==> src/rtl/mem_port_arbiter_if.sv <==
// Requester/memory bundle shared by the fetch stage, the load/store path and the memory port.
// The slave modport is the arbiter's view; master is the opposite side.
interface mem_port_arbiter_if #(
  parameter int unsigned AW = 32,
  parameter int unsigned DW = 32
);
  logic            if_req;
  logic [AW-1:0]   if_addr;
  logic            if_flush;
  logic [DW-1:0]   if_rdata;
  logic            if_ack;
  logic            d_req;
  logic            d_we;
  logic [AW-1:0]   d_addr;
  logic [DW-1:0]   d_wdata;
  logic [DW/8-1:0] d_be;
  logic [DW-1:0]   d_rdata;
  logic            d_ack;
  logic            mem_en;
  logic            mem_we;
  logic [AW-1:0]   mem_addr;
  logic [DW-1:0]   mem_wdata;
  logic [DW/8-1:0] mem_be;
  logic [DW-1:0]   mem_rdata;
  logic            mem_ready;

  modport slave (
    input  if_req, if_addr, if_flush, d_req, d_we, d_addr, d_wdata, d_be, mem_rdata, mem_ready,
    output if_rdata, if_ack, d_rdata, d_ack, mem_en, mem_we, mem_addr, mem_wdata, mem_be
  );

  modport master (
    output if_req, if_addr, if_flush, d_req, d_we, d_addr, d_wdata, d_be, mem_rdata, mem_ready,
    input  if_rdata, if_ack, d_rdata, d_ack, mem_en, mem_we, mem_addr, mem_wdata, mem_be
  );
endinterface

==> src/rtl/mem_port_arbiter.sv <==
// Single-port memory arbiter between instruction fetch and load/store, one access in flight.
// Define ARB_STARVE_GUARD_EN to bound consecutive data grants while a fetch waits (STREAK_MAX).
module mem_port_arbiter #(
  parameter int unsigned AW = 32,
  parameter int unsigned DW = 32
`ifdef ARB_STARVE_GUARD_EN
  ,
  parameter int unsigned STREAK_MAX = 4
`endif
) (
  input logic              clk,
  input logic              rst_n,
  mem_port_arbiter_if.slave io_bus
);

  typedef enum logic [1:0] {StIdle, StIssue, StWait, StDone} state_e;

  state_e          r_state, w_state_d;
  logic            r_own_if;
  logic            r_drop;
  logic            r_we;
  logic [AW-1:0]   r_addr;
  logic [DW-1:0]   r_wdata;
  logic [DW/8-1:0] r_be;
  logic [DW-1:0]   r_rdata;

  logic w_grant_if;
  logic w_grant_d;
  logic w_force_if;
  logic w_drop_d;

`ifdef ARB_STARVE_GUARD_EN
  localparam int unsigned SW = $clog2(STREAK_MAX + 1);
  logic [SW-1:0] r_streak, w_streak_d;

  assign w_force_if = io_bus.if_req && (r_streak == SW'(STREAK_MAX));

  always_comb begin
    w_streak_d = r_streak;
    if (w_grant_if) begin
      w_streak_d = '0;
    end else if (w_grant_d) begin
      if (!io_bus.if_req) begin
        w_streak_d = '0;
      end else if (r_streak != SW'(STREAK_MAX)) begin
        w_streak_d = r_streak + SW'(1);
      end
    end
  end

  always_ff @(posedge clk or negedge rst_n) begin
    if (!rst_n) begin
      r_streak <= '0;
    end else begin
      r_streak <= w_streak_d;
    end
  end
`else
  assign w_force_if = 1'b0;
`endif

  // Grants only exist in IDLE; data is the older instruction and wins unless forced.
  always_comb begin
    w_grant_if = 1'b0;
    w_grant_d  = 1'b0;
    if (r_state == StIdle) begin
      w_grant_if = io_bus.if_req && (!io_bus.d_req || w_force_if);
      w_grant_d  = io_bus.d_req && !w_grant_if;
    end
  end

  always_comb begin
    w_state_d = r_state;
    unique case (r_state)
      StIdle:  if (w_grant_if || w_grant_d) w_state_d = StIssue;
      StIssue: w_state_d = StWait;
      StWait:  if (io_bus.mem_ready) w_state_d = StDone;
      StDone:  w_state_d = StIdle;
      default: w_state_d = StIdle;
    endcase
  end

  always_comb begin
    w_drop_d = 1'b0;
    if (r_state != StIdle) begin
      w_drop_d = r_drop || (r_own_if && io_bus.if_flush);
    end
  end

  always_ff @(posedge clk or negedge rst_n) begin
    if (!rst_n) begin
      r_state  <= StIdle;
      r_own_if <= 1'b0;
      r_drop   <= 1'b0;
      r_we     <= 1'b0;
      r_addr   <= '0;
      r_wdata  <= '0;
      r_be     <= '0;
      r_rdata  <= '0;
    end else begin
      r_state <= w_state_d;
      r_drop  <= w_drop_d;
      if (w_grant_d) begin
        r_own_if <= 1'b0;
        r_we     <= io_bus.d_we;
        r_addr   <= io_bus.d_addr;
        r_wdata  <= io_bus.d_wdata;
        r_be     <= io_bus.d_be;
      end else if (w_grant_if) begin
        r_own_if <= 1'b1;
        r_we     <= 1'b0;
        r_addr   <= io_bus.if_addr;
        r_wdata  <= '0;
        r_be     <= '1;
      end
      if (r_state == StWait && io_bus.mem_ready) begin
        r_rdata <= io_bus.mem_rdata;
      end
    end
  end

  assign io_bus.mem_en    = (r_state == StIssue);
  assign io_bus.mem_we    = r_we;
  assign io_bus.mem_addr  = r_addr;
  assign io_bus.mem_wdata = r_wdata;
  assign io_bus.mem_be    = r_be;

  // A flush arriving in the DONE cycle itself must still swallow the ack.
  assign io_bus.if_ack   = (r_state == StDone) && r_own_if && !r_drop && !io_bus.if_flush;
  assign io_bus.d_ack    = (r_state == StDone) && !r_own_if;
  assign io_bus.if_rdata = r_rdata;
  assign io_bus.d_rdata  = r_rdata;

endmodule

==> src/flat_wrapper.sv <==
// flat-port wrapper written by rule: the top's interface ports become plain ports
module mem_port_arbiter_flat 
#(
  parameter int unsigned AW = 32,
  parameter int unsigned DW = 32

)
  (clk, rst_n, io_bus_if_req, io_bus_if_addr, io_bus_if_flush, io_bus_d_req, io_bus_d_we, io_bus_d_addr, io_bus_d_wdata, io_bus_d_be, io_bus_mem_rdata, io_bus_mem_ready, io_bus_if_rdata, io_bus_if_ack, io_bus_d_rdata, io_bus_d_ack, io_bus_mem_en, io_bus_mem_we, io_bus_mem_addr, io_bus_mem_wdata, io_bus_mem_be);
  mem_port_arbiter_if #(.AW(AW), .DW(DW)) io_bus_i ();
  input logic clk;
  input logic rst_n;
  input wire logic [$bits(io_bus_i.if_req)-1:0] io_bus_if_req;
  input wire logic [$bits(io_bus_i.if_addr)-1:0] io_bus_if_addr;
  input wire logic [$bits(io_bus_i.if_flush)-1:0] io_bus_if_flush;
  input wire logic [$bits(io_bus_i.d_req)-1:0] io_bus_d_req;
  input wire logic [$bits(io_bus_i.d_we)-1:0] io_bus_d_we;
  input wire logic [$bits(io_bus_i.d_addr)-1:0] io_bus_d_addr;
  input wire logic [$bits(io_bus_i.d_wdata)-1:0] io_bus_d_wdata;
  input wire logic [$bits(io_bus_i.d_be)-1:0] io_bus_d_be;
  input wire logic [$bits(io_bus_i.mem_rdata)-1:0] io_bus_mem_rdata;
  input wire logic [$bits(io_bus_i.mem_ready)-1:0] io_bus_mem_ready;
  output wire logic [$bits(io_bus_i.if_rdata)-1:0] io_bus_if_rdata;
  output wire logic [$bits(io_bus_i.if_ack)-1:0] io_bus_if_ack;
  output wire logic [$bits(io_bus_i.d_rdata)-1:0] io_bus_d_rdata;
  output wire logic [$bits(io_bus_i.d_ack)-1:0] io_bus_d_ack;
  output wire logic [$bits(io_bus_i.mem_en)-1:0] io_bus_mem_en;
  output wire logic [$bits(io_bus_i.mem_we)-1:0] io_bus_mem_we;
  output wire logic [$bits(io_bus_i.mem_addr)-1:0] io_bus_mem_addr;
  output wire logic [$bits(io_bus_i.mem_wdata)-1:0] io_bus_mem_wdata;
  output wire logic [$bits(io_bus_i.mem_be)-1:0] io_bus_mem_be;
  assign io_bus_i.if_req = io_bus_if_req;
  assign io_bus_i.if_addr = io_bus_if_addr;
  assign io_bus_i.if_flush = io_bus_if_flush;
  assign io_bus_i.d_req = io_bus_d_req;
  assign io_bus_i.d_we = io_bus_d_we;
  assign io_bus_i.d_addr = io_bus_d_addr;
  assign io_bus_i.d_wdata = io_bus_d_wdata;
  assign io_bus_i.d_be = io_bus_d_be;
  assign io_bus_i.mem_rdata = io_bus_mem_rdata;
  assign io_bus_i.mem_ready = io_bus_mem_ready;
  assign io_bus_if_rdata = io_bus_i.if_rdata;
  assign io_bus_if_ack = io_bus_i.if_ack;
  assign io_bus_d_rdata = io_bus_i.d_rdata;
  assign io_bus_d_ack = io_bus_i.d_ack;
  assign io_bus_mem_en = io_bus_i.mem_en;
  assign io_bus_mem_we = io_bus_i.mem_we;
  assign io_bus_mem_addr = io_bus_i.mem_addr;
  assign io_bus_mem_wdata = io_bus_i.mem_wdata;
  assign io_bus_mem_be = io_bus_i.mem_be;
  mem_port_arbiter #(.AW(AW), .DW(DW)) u_core (.clk(clk), .rst_n(rst_n), .io_bus(io_bus_i));
endmodule
==> config.mk <==
export PLATFORM = ihp-sg13g2
export DESIGN_NAME = mem_port_arbiter_flat
export DESIGN_NICKNAME = d
export VERILOG_FILES = /design/src/rtl/mem_port_arbiter_if.sv /design/src/rtl/mem_port_arbiter.sv /design/src/flat_wrapper.sv
export SDC_FILE = /design/constraint.sdc
export NUM_CORES = 1
export LEC_CHECK = 0
export ABC_AREA = 1
export BUFFER_PORTS_ARGS = -buffer_cell sg13g2_buf_4
export CAP_MARGIN = 40
export CORE_MARGIN = 20
export CORE_UTILIZATION = 43
export DETAILED_ROUTE_END_ITERATION = 16
export GPL_ROUTABILITY_DRIVEN = 0
export GPL_TIMING_DRIVEN = 1
export PLACE_DENSITY = 0.75
export SLEW_MARGIN = 20
export SYNTH_ARGS = -nofsm -noshare
export SYNTH_HDL_FRONTEND = slang
export SYNTH_SLANG_ARGS = --single-unit
export TNS_END_PERCENT = 20
==> constraint.sdc <==
create_clock -name clk -period 1.2 [get_ports clk]
set_input_delay 0.18 -clock clk [delete_from_list [all_inputs] [get_ports clk]]
set_output_delay 0.18 -clock clk [all_outputs]
set_load 0.01 [all_outputs]
# After elaboration in Yosys (flattened, before gate mapping)
# Cells that the tools add are included.
dict set report op_classes {
  n_reduce_logical 19
  n_mux 16
  n_eq_ne 5
}
# op n
set ops {}
lappend ops {{32-bit two-way mux} 4}
lappend ops {{1-bit logical AND} 8}
lappend ops {{4-bit two-way mux} 2}
lappend ops {{2-bit one-hot mux with 4 select lines} 1}
lappend ops {{1-bit two-way mux} 7}
lappend ops {{1-bit zero test} 5}
lappend ops {{2-bit == test (second input constant)} 2}
lappend ops {{2-bit two-way mux} 2}
lappend ops {{2-bit inequality test (second input constant)} 2}
lappend ops {{2-bit nonzero test} 2}
lappend ops {{2-bit by 1-bit == test with 1-bit output (second input constant)} 1}
lappend ops {{2-bit zero test} 1}
lappend ops {{1-bit logical OR} 2}
lappend ops {{2-bit AND reduction} 1}
dict set report word_totals {
  in_bits 139
  ff_bits 105
  word_cells 48
  out_inout_bits 136
}

# Depth between registers and ports, before layout
# Gate-level depths: netlist of run 1.
dict set report depth {
  depth_word 8
  mapped_depth 8
  depth_no_buf 5
}

# Worst setup path before layout of run 1
# No wires, ideal clock.
dict set report synth_timing {
  path_type {register to register}
  start {reg u_core.r_state[1]}
  end {reg u_core.r_addr[23] (netlist: u_core.io_bus.mem_addr[23])}
  path_buffers 3
  arrival_time_ns 0.734
  path_stages_with_launch 9
  setup_ns 0.117
  required_time_ns 1.083
  period_less_slack_ns 0.851
  path_slack_ns 0.349
  cell_sequence {dfrbpq_1 > nor2_2 > buf_8 > inv_2 > nor2_2 > buf_8 > buf_16 > nand3_1 > nand2_1}
}
dict set report synth_between {
  elab_chain_len 3
  word_cells_on_any_way 5
  classes_between {3 x mux; 2 x reduce/logical}
}
# element line
set synth_rtl {}
lappend synth_rtl {{from (decl)} mem_port_arbiter.sv:18} ;# state_e r_state, w_state_d;
lappend synth_rtl {{from (signal assigned)} mem_port_arbiter.sv:92} ;# r_state <= StIdle;
lappend synth_rtl {{from (signal assigned)} mem_port_arbiter.sv:101} ;# r_state <= w_state_d;
lappend synth_rtl {{2-bit zero test *} mem_port_arbiter.sv:66} ;# if (r_state == StIdle) begin
lappend synth_rtl {{1-bit two-way mux} mem_port_arbiter.sv:66}
lappend synth_rtl {{32-bit two-way mux / 2-bit nonzero test (equally long branches)} -}
lappend synth_rtl {{to (signal assigned)} mem_port_arbiter.sv:106} ;# r_addr <= io_bus.d_addr;
lappend synth_rtl {{to (signal assigned)} mem_port_arbiter.sv:112} ;# r_addr <= io_bus.if_addr;
lappend synth_rtl {{to (decl)} mem_port_arbiter.sv:22} ;# logic [AW-1:0] r_addr;
# Mark *: on every way between the ends. The rest lies on a longest branch, timed or not.
# A chain may end at the register's enable or synchronous reset.

# Worst setup path in the final report of run 1
dict set report layout_timing {
  start {reg u_core.r_state[1]}
  end {reg u_core.r_addr[19] (netlist: u_core.io_bus.mem_addr[19])}
}
# Same word-level chain as after synthesis.

==> impl_metrics.json, run 1 <==
{
  "status": "complete, but fails checks",
  "violations": "fanout limit",
  "hp-class": "input pin to flip-flop",
  "critPathKind": "flip-flop to flip-flop",
  "rsz0062_at_grt": "no",
  "skew_ps": 5.59,
  "ir_drop_uv": 15100,
  "synth_area_leaders": "dfrbpq_1 57%, nand2_1 11%, mux2_1 6.4%, nand3_1 6.4%, inv_1 6.4%",
  "htreeDepth": 4,
  "cp_max_fo": 8,
  "cpPeakStageDelay_ps": 200,
  "grt.total_usage": 0.0935,
  "place_hpwl_mm": 20.6,
  "port_buffers": 274,
  "fmax_mhz": 921,
  "setup_violations": 0,
  "cts_sinks": 105,
  "nFillCells": 948,
  "finalHoldViolCount": 0,
  "fin_hold_ws_ps": 49.8,
  "slew_violations": 0,
  "crit_path_end_kind": "flip-flop",
  "ant_nets": 0,
  "grt_antenna_before_repair": 0,
  "tns_ps": 0,
  "rows": 37,
  "cts.hold.buffers_added": 0,
  "wl_per_cell_um": 28.3,
  "start_util": 0.448,
  "power_density_nw_per_um2": 1230,
  "yosysTopAreaCell": "dfrbpq_1",
  "seq_area_frac_synth": 0.568,
  "num_vias": 4372,
  "critical_path_required_ps": 1370,
  "grt_pass1_vias": 4754,
  "drive_above_1_share": 0.359,
  "area_delta_synth_final_pct": 50.8,
  "root_buffer": "buf_8",
  "p_leak_nw": 541,
  "drc": 0,
  "maxSlewHeadroom": 0.905,
  "crit_chain": "nor2_2 > nand2_2 > buf_2 > buf_1 > nand2_1 > nand3_1 > nand2_1",
  "wirelength_mm": 24.2,
  "clk_latency_ps": 290,
  "critPathArrivalTime_ps": 1260,
  "die-area_sq_um": 34300,
  "nWellTaps": 0,
  "synth_warnings": 1,
  "maxCapViolations": 0,
  "layout_commonest_cell": "buf_4",
  "cts.repair.resized": 0,
  "path_common_cell": "nand2_1",
  "synth_cells": 552,
  "yosysTopAreaCellShare": 0.568,
  "crit_slowest_cell": "dfrbpq_1",
  "diodes": 0,
  "overflow": 0,
  "tightest_slew_ps": 239,
  "crit_family": "simple AND/OR/NAND/NOR gates",
  "grt_pass1_wl_mm": 35.4,
  "drt_iter0_drc": 253,
  "synth_nets": 691,
  "ioPinCount": 275,
  "register_area_sq_um": 5140,
  "cts_buffer_depth": 2,
  "die_height_um": 185,
  "drv_fanout": 1,
  "critPathLaunchType": "flip-flop",
  "period_share": 0.904,
  "die_w_um": 185,
  "syn_area_per_cell_sq_um": 16.4,
  "period_needed_ps": 1090,
  "grt_max_degree": 17,
  "regToRegSetupSlack_ps": 110,
  "mostFrequentLayoutCells": "278 x buf_4, 131 x nand2_1, 113 x inv_1, 105 x dfrbpq_1, 64 x nand3_1",
  "path_clk_slew_ps": 30,
  "syn_area_sq_um": 9050,
  "ys_ff_latch": 105,
  "numCtsBuffers": 17,
  "core_sq_um": 20200,
  "viasPerCell": 5.11,
  "firstDrtPassIters": 4,
  "num-nets-final": 989,
  "yosysUniqueCellTypes": 20,
  "cp_num_buf_inv": 2,
  "cts_setup_buffers": 0,
  "multi_input_area_sq_um": 2590,
  "tritoncts": "done"
}
[report_power, final]
part	internal (mW)	switching, mW	total [mW]
registers	7.18	0.742	7.92
logic	3.30	2.52	5.82
clock network	2.01	1.03	3.04
[final cells by class]
type                    count  share of cell area
flip-flops and latches    105               0.377
repair buffers            341               0.333
multi-input cells         277               0.189
clock buffers              17              0.0549
inverters                 108              0.0433
clock inverters             7             0.00279
[synth_stat cells (all sizes together)]
cell type  count
o21ai         34
inv          108
a21oi          2
nor4           1
buf           62
mux2          32
nand4          1
nor2b          1
dfrbpq       105
nand2        132
nand3         64
a22oi          4
nor2           6
[worst paths after layout]
check	end	startpoint	cells past startpoint
max	u_core.io_bus.mem_addr[19]	u_core.r_state[1]	7
min	u_core.io_bus.mem_wdata[18]	io_bus_d_wdata[18]	3
max reg2reg	u_core.io_bus.mem_addr[19]	u_core.r_state[1]	7
min reg2reg	u_core.r_drop	u_core.r_drop	2
max in group asynchronous	u_core.io_bus.mem_addr[10]	rst_n	3
min in group asynchronous	u_core.io_bus.d_rdata[24]	rst_n	1
[stage by stage]
step                      power [mW]  cells  utilization  instance area [sq um]  setup WS (ps)
after global routing            17.6    855        0.676                  13700           11.1
after global placement          13.7    831        0.636                  12900            152
after CTS                       16.9    855        0.675                  13600           74.5
final                           16.8    855        0.676                  13700            115
after floorplan                 10.5    552            -                   9050            349
after detailed placement        13.8    831        0.636                  12900            111
[kinds of logic after synthesis]
kind of cell	after synthesis	share of synthesized area
mux	32	0.0641
flops	105	0.568
compound gates	40	0.0409
buf+inv	170	0.147
simple gates	205	0.179
[flip-flops by register name, indices dropped and copies added (netlist names)]
name                     flops
u_core.io_bus.mem_wdata     32
u_core.r_drop                1
u_core.r_state               2
u_core.io_bus.mem_addr      32
u_core.io_bus.mem_we         1
u_core.io_bus.mem_be         4
u_core.io_bus.d_rdata       32
u_core.r_own_if              1
[worst register-to-register path, stage delays in order (launching register included)]
cell      delay (ps)
dfrbpq_1         200
nor2_2           150
nand2_2          140
buf_2            150
buf_1            150
nand2_1           60
nand3_1           80
nand2_1           40
[metal layers]
layer,routed length [um],track usage
Metal2,13100,0.236
Metal3,10700,0.148
Metal4,381,0
Metal5,0,0
Power figures use the tool's default switching activity.
==> inputs of run 2 (changes only) <==
--- a/config.mk
+++ b/config.mk
@@ -13,7 +13,7 @@
 export DETAILED_ROUTE_END_ITERATION = 16
 export GPL_ROUTABILITY_DRIVEN = 0
 export GPL_TIMING_DRIVEN = 1
-export PLACE_DENSITY = 0.75
+export PLACE_DENSITY_LB_ADDON = 0.1
 export SLEW_MARGIN = 20
 export SYNTH_ARGS = -nofsm -noshare
 export SYNTH_HDL_FRONTEND = slang
==> run 2 against run 1 <==
Critical path depth did not move. Clock power is essentially flat. The flow still finishes with violations (fanout limit). Largest power group unchanged. Die area did not move. Non-clock buffer count down 3. Via count decreased by 1.5%.
==> impl_metrics.json, run 2 (synthesized netlist as in run 1, its figures left out) <==
{
  "diodes": 0,
  "period_share": 0.931,
  "mostFrequentLayoutCells": "276 x buf_4, 131 x nand2_1, 113 x inv_1, 105 x dfrbpq_1, 64 x nand3_1",
  "maxSlewHeadroom": 0.912,
  "critPathKind": "flip-flop to flip-flop",
  "start_util": 0.448,
  "tns_ps": 0,
  "place_hpwl_mm": 20.3,
  "hp-class": "input pin to flip-flop",
  "area_delta_synth_final_pct": 51.2,
  "critical_path_required_ps": 1370,
  "status": "complete, but fails checks",
  "critPathArrivalTime_ps": 1290,
  "grt.total_usage": 0.0932,
  "layout_commonest_cell": "buf_4",
  "nFillCells": 977,
  "clk_latency_ps": 290,
  "r2r_cells": 7,
  "combPwrFrac": 0.347,
  "cts.hold.buffers_added": 0,
  "p_int_mw": 12.5,
  "violations": "fanout limit",
  "finalHoldViolCount": 0,
  "nWellTaps": 0,
  "path_clk_slew_ps": 30,
  "ir_drop_uv": 11300,
  "metal2_length_mm": 12.8,
  "final_cell_area_sq_um": 13700,
  "fmax_mhz": 895,
  "grt_pass1_wl_mm": 35.4,
  "grt_max_degree": 17,
  "num-nets-final": 986,
  "core_sq_um": 20200,
  "p_leak_nw": 532,
  "r2r-end": "u_core.io_bus.mem_addr[9]",
  "p_sw_frac": 0.253,
  "tritoncts": "done",
  "setup_violations": 0,
  "firstDrtPassIters": 5,
  "dp.cells": 828,
  "cts_buffer_depth": 2,
  "rr_startpoint": "u_core.r_state[1]",
  "wl_per_cell_um": 27.8,
  "pwr-share-seq": 0.473,
  "critPathLaunch": "u_core.r_state[1]",
  "numCtsBuffers": 17,
  "drc": 0,
  "cts_sinks": 105,
  "die_w_um": 185,
  "htreeDepth": 4,
  "cp_max_fo": 8,
  "crit_path_end_kind": "flip-flop",
  "drive_above_1_share": 0.372,
  "drt_iter0_drc": 126,
  "cts_setup_buffers": 0,
  "rsz0062_at_grt": "no",
  "maxCapViolations": 0,
  "root_buffer": "buf_8",
  "cts.repair.resized": 0,
  "critPathLaunchType": "flip-flop",
  "ioPinCount": 275,
  "regToRegSetupSlack_ps": 80,
  "overflow": 0,
  "tightest_slew_ps": 220,
  "grt_antenna_before_repair": 0,
  "slew_violations": 0,
  "wirelength_mm": 23.7,
  "grt_pass1_vias": 4889,
  "port_buffers": 274,
  "num_vias": 4307,
  "final_core_util": 0.677,
  "die-area_sq_um": 34300,
  "drv_fanout": 1,
  "period_needed_ps": 1120,
  "viasPerCell": 5.06,
  "fin_cells": 852,
  "ant_nets": 0,
  "rows": 37,
  "die_height_um": 185,
  "power_density_nw_per_um2": 1220,
  "place_area_sq_um": 12900,
  "metal4_length_um": 90,
  "wl_metal3_mm": 10.7,
  "power.share.clock": 0.180,
  "p_sw_mw": 4.23,
  "skew_ps": 6.28,
  "worstSetupEndpoint": "u_core.io_bus.mem_addr[9]"
}
## run 2: cell types whose count changed in the layout (fill, tap and decap cells not counted)
cell,delta
nor4_2,-1
buf_1,-14
nor4_1,+1
buf_2,+9
buf_4,-2
buf_8,+4
## run 2: layout make-up
type                       count  area, sq um  area share
clock buffer                  17          749      0.0547
multi-input combinational    277         2570       0.188
clock inverter                 7         38.1     0.00278
timing repair buffer         338         4590       0.335
sequential                   105         5140       0.376
inverter                     108          591      0.0432
## run 2: metal layers
metal | vias up | track usage | part of all wire
Metal5 | - | 0 | 0
Metal4 | 0 | 0.000397 | 0.0038
Metal3 | 17 | 0.150 | 0.45
Metal2 | 1945 | 0.232 | 0.54
Metal1 | 2345 | - | -
## run 2: power by group through the flow
| stage | logic [mW] | clock network (mW) | registers [mW] |
|---|---|---|---|
| floorplan | 2.45 | 0 | 8.07 |
| global placement | 5.83 | 0 | 7.93 |
| detailed placement | 5.90 | 0 | 7.98 |
| CTS | 5.93 | 3.06 | 7.96 |
| global route | 6.34 | 3.19 | 8.09 |
| finish | 5.82 | 3.01 | 7.93 |
## run 2: how the worst min path moves through the flow
stage,to,slack (ps),cells after the start,startpoint
after floorplan,u_core.r_drop,260,2,u_core.r_drop
after global placement,u_core.io_bus.mem_be[0],280,2,u_core.io_bus.mem_be[0]
after detailed placement,u_core.r_drop,280,2,u_core.r_drop
after CTS,u_core.io_bus.mem_wdata[20],20,3,io_bus_d_wdata[20]
after global routing,u_core.io_bus.mem_wdata[20],30,3,io_bus_d_wdata[20]
final,u_core.io_bus.mem_wdata[20],50,3,io_bus_d_wdata[20]
## run 2: critical path: stages (launching register included)
cell      delay (ps)
dfrbpq_1         200
nor2_2           140
inv_2             50
nor2_2           170
buf_8            140
buf_1            130
nand3_1          110
nand2_1           50
## run 2: stage by stage
step,power [mW],setup slack (ps),hold WS (ps)
after floorplan,10.5,349,262
after global placement,13.8,135,283
after detailed placement,13.9,87.4,279
after CTS,16.9,66.6,24.1
after global routing,17.6,11.6,28.9
final,16.8,82.7,51.8
==> inputs of run 3 (changes only) <==
--- a/config.mk
+++ b/config.mk
@@ -8,8 +8,12 @@
 export ABC_AREA = 1
 export BUFFER_PORTS_ARGS = -buffer_cell sg13g2_buf_4
 export CAP_MARGIN = 40
+export CELL_PAD_IN_SITES_DETAIL_PLACEMENT = 0
+export CELL_PAD_IN_SITES_GLOBAL_PLACEMENT = 1
 export CORE_MARGIN = 20
-export CORE_UTILIZATION = 43
+export CORE_UTILIZATION = 36
+export CTS_BUF_LIST = sg13g2_buf_8 sg13g2_buf_16
+export CTS_CLUSTER_SIZE = 6
 export DETAILED_ROUTE_END_ITERATION = 16
 export GPL_ROUTABILITY_DRIVEN = 0
 export GPL_TIMING_DRIVEN = 1
==> run 3 against run 2 <==
The flow still finishes with violations (fanout limit). Setup slack improved by 12 ps. Via count barely moved. Non-clock buffer count fell by 3. Critical path depth fell by 4. Power fell by 0.18%. Clock-buffer cell count did not move. Global-route usage fell by 1.1 points. Die area rose by 15%. Wire length rose by 1.8%. Sequential share of layout area rose by 0.12 points. Critical path type is now flip-flop to primary output.
==> impl_metrics.json, run 3 (synthesized netlist as in run 1, its figures left out) <==
{
  "status": "complete, but fails checks",
  "violations": "fanout limit",
  "period_share": 0.921,
  "regToRegSetupSlack_ps": 160,
  "r2r-end": "u_core.io_bus.mem_addr[15]",
  "wirelength_mm": 24.1,
  "overflow": 0,
  "multi_input_area_sq_um": 2570,
  "cts.hold.buffers_added": 0,
  "root_buffer": "buf_8",
  "die-area_sq_um": 39400,
  "critPathArrivalTime_ps": 920,
  "ant_nets": 0,
  "core_sq_um": 24500,
  "p_sw_mw": 4.21,
  "place_area_sq_um": 12900,
  "worstSetupEndpoint": "io_bus_if_ack",
  "drive_above_1_share": 0.372,
  "cts_sinks": 105,
  "slew_violations": 0,
  "grt.total_usage": 0.0826,
  "maxCapViolations": 0,
  "grt_pass1_vias": 4842,
  "die_w_um": 199,
  "start_util": 0.369,
  "grt_antenna_before_repair": 0,
  "nFillCells": 1365,
  "grt_pass1_wl_mm": 36.0,
  "final_cell_area_sq_um": 13600,
  "wl_per_cell_um": 28.4,
  "wl_metal3_mm": 11.3,
  "num_vias": 4308,
  "port_buffers": 274,
  "rows": 41,
  "ir_drop_uv": 11600,
  "mostFrequentLayoutCells": "275 x buf_4, 131 x nand2_1, 113 x inv_1, 105 x dfrbpq_1, 64 x nand3_1",
  "viasPerCell": 5.07,
  "path_clk_slew_ps": 30,
  "drt_iter0_drc": 145,
  "ioPinCount": 275,
  "rsz0062_at_grt": "no",
  "htreeDepth": 4,
  "critPathKind": "flip-flop to primary output",
  "drv_fanout": 1,
  "grt_max_degree": 17,
  "drc": 0,
  "clk_latency_ps": 300,
  "cts.repair.resized": 0,
  "maxSlewHeadroom": 0.909,
  "metal2_length_mm": 12.6,
  "power.share.clock": 0.180,
  "rr_startpoint": "u_core.r_state[1]",
  "combPwrFrac": 0.346,
  "finalHoldViolCount": 0,
  "hp-class": "input pin to flip-flop",
  "cp_max_fo": 4,
  "critPathLaunchType": "flip-flop",
  "num-nets-final": 983,
  "cts_buffer_depth": 2,
  "area_delta_synth_final_pct": 50.7,
  "place_hpwl_mm": 20.7,
  "diodes": 0,
  "p_sw_frac": 0.252,
  "setup_violations": 0,
  "crit_path_end_kind": "primary output",
  "critPathLaunch": "u_core.r_state[1]",
  "fmax_mhz": 905,
  "firstDrtPassIters": 4,
  "tritoncts": "done",
  "numCtsBuffers": 17,
  "pwr-share-seq": 0.474,
  "nWellTaps": 0,
  "p_int_mw": 12.5,
  "layout_commonest_cell": "buf_4",
  "maxUsedRoutingLayer": "Metal4",
  "critical_path_required_ps": 1020,
  "period_needed_ps": 1100,
  "die_height_um": 199,
  "cts_setup_buffers": 0,
  "skew_ps": 4.57,
  "tns_ps": 0,
  "metal4_length_um": 136,
  "tightest_slew_ps": 229,
  "p_leak_nw": 796,
  "power_density_nw_per_um2": 1230,
  "register_area_sq_um": 5140,
  "r2r_cells": 7
}
## run 3: changes by cell type in the layout (fill, tap and decap cells not counted)
cell / previous run / this run
buf_1: 43 / 41
buf_2: 12 / 13
buf_4: 276 / 275
buf_8: 8 / 7
## run 3: power by group through the flow
stage	sequential, mW	clock, mW	combinational [mW]
6_report	7.92	3.01	5.79
5_1_grt	8.09	3.19	6.35
4_1_cts	7.96	3.08	5.92
3_5_place_dp	7.98	0	5.90
3_3_place_gp	7.94	0	5.86
2_1_floorplan	8.07	0	2.45
## run 3: area by class of cell
class,instances,share of cell area
Timing Repair Buffer,335,0.333
Multi-Input combinational cell,277,0.189
Clock inverter,7,0.00279
Clock buffer,17,0.0549
Inverter,108,0.0433
Sequential cell,105,0.377
## run 3: layer usage
| metal | vias to the layer above | track usage |
|---|---|---|
| Metal1 | 2332 | - |
| Metal2 | 1945 | 0.199 |
| Metal3 | 31 | 0.138 |
| Metal4 | 0 | 0 |
| Metal5 | - | 0 |
## run 3: worst max-delay path, stage by stage, from the launching register on
cell and delay (ps):
dfrbpq_1 210, nand2_1 120, nor4_1 150, buf_4 150
## run 3: stage by stage
| stage | cells | setup slack (ps) | hold slack [ps] | power, mW | util |
|---|---|---|---|---|---|
| finish | 849 | 95.0 | 47.3 | 16.7 | 0.556 |
| global route | 849 | 29.4 | 25.1 | 17.6 | 0.556 |
| CTS | 849 | 79.4 | 22.0 | 17.0 | 0.556 |
| detailed placement | 825 | 162 | 289 | 13.9 | 0.524 |
| global placement | 825 | 185 | 274 | 13.8 | 0.524 |
| floorplan | 552 | 349 | 262 | 10.5 | - |
## run 3: worst min path at each step
stage	from	to	slack, ps	cells after the start
floorplan	u_core.r_drop	u_core.r_drop	260	2
global placement	u_core.r_drop	u_core.r_drop	270	2
detailed placement	u_core.io_bus.mem_addr[10]	u_core.io_bus.mem_addr[10]	290	2
CTS	io_bus_d_wdata[5]	u_core.io_bus.mem_wdata[5]	20	3
global route	io_bus_d_wdata[3]	u_core.io_bus.mem_wdata[3]	30	3
finish	io_bus_d_wdata[24]	u_core.io_bus.mem_wdata[24]	50	3
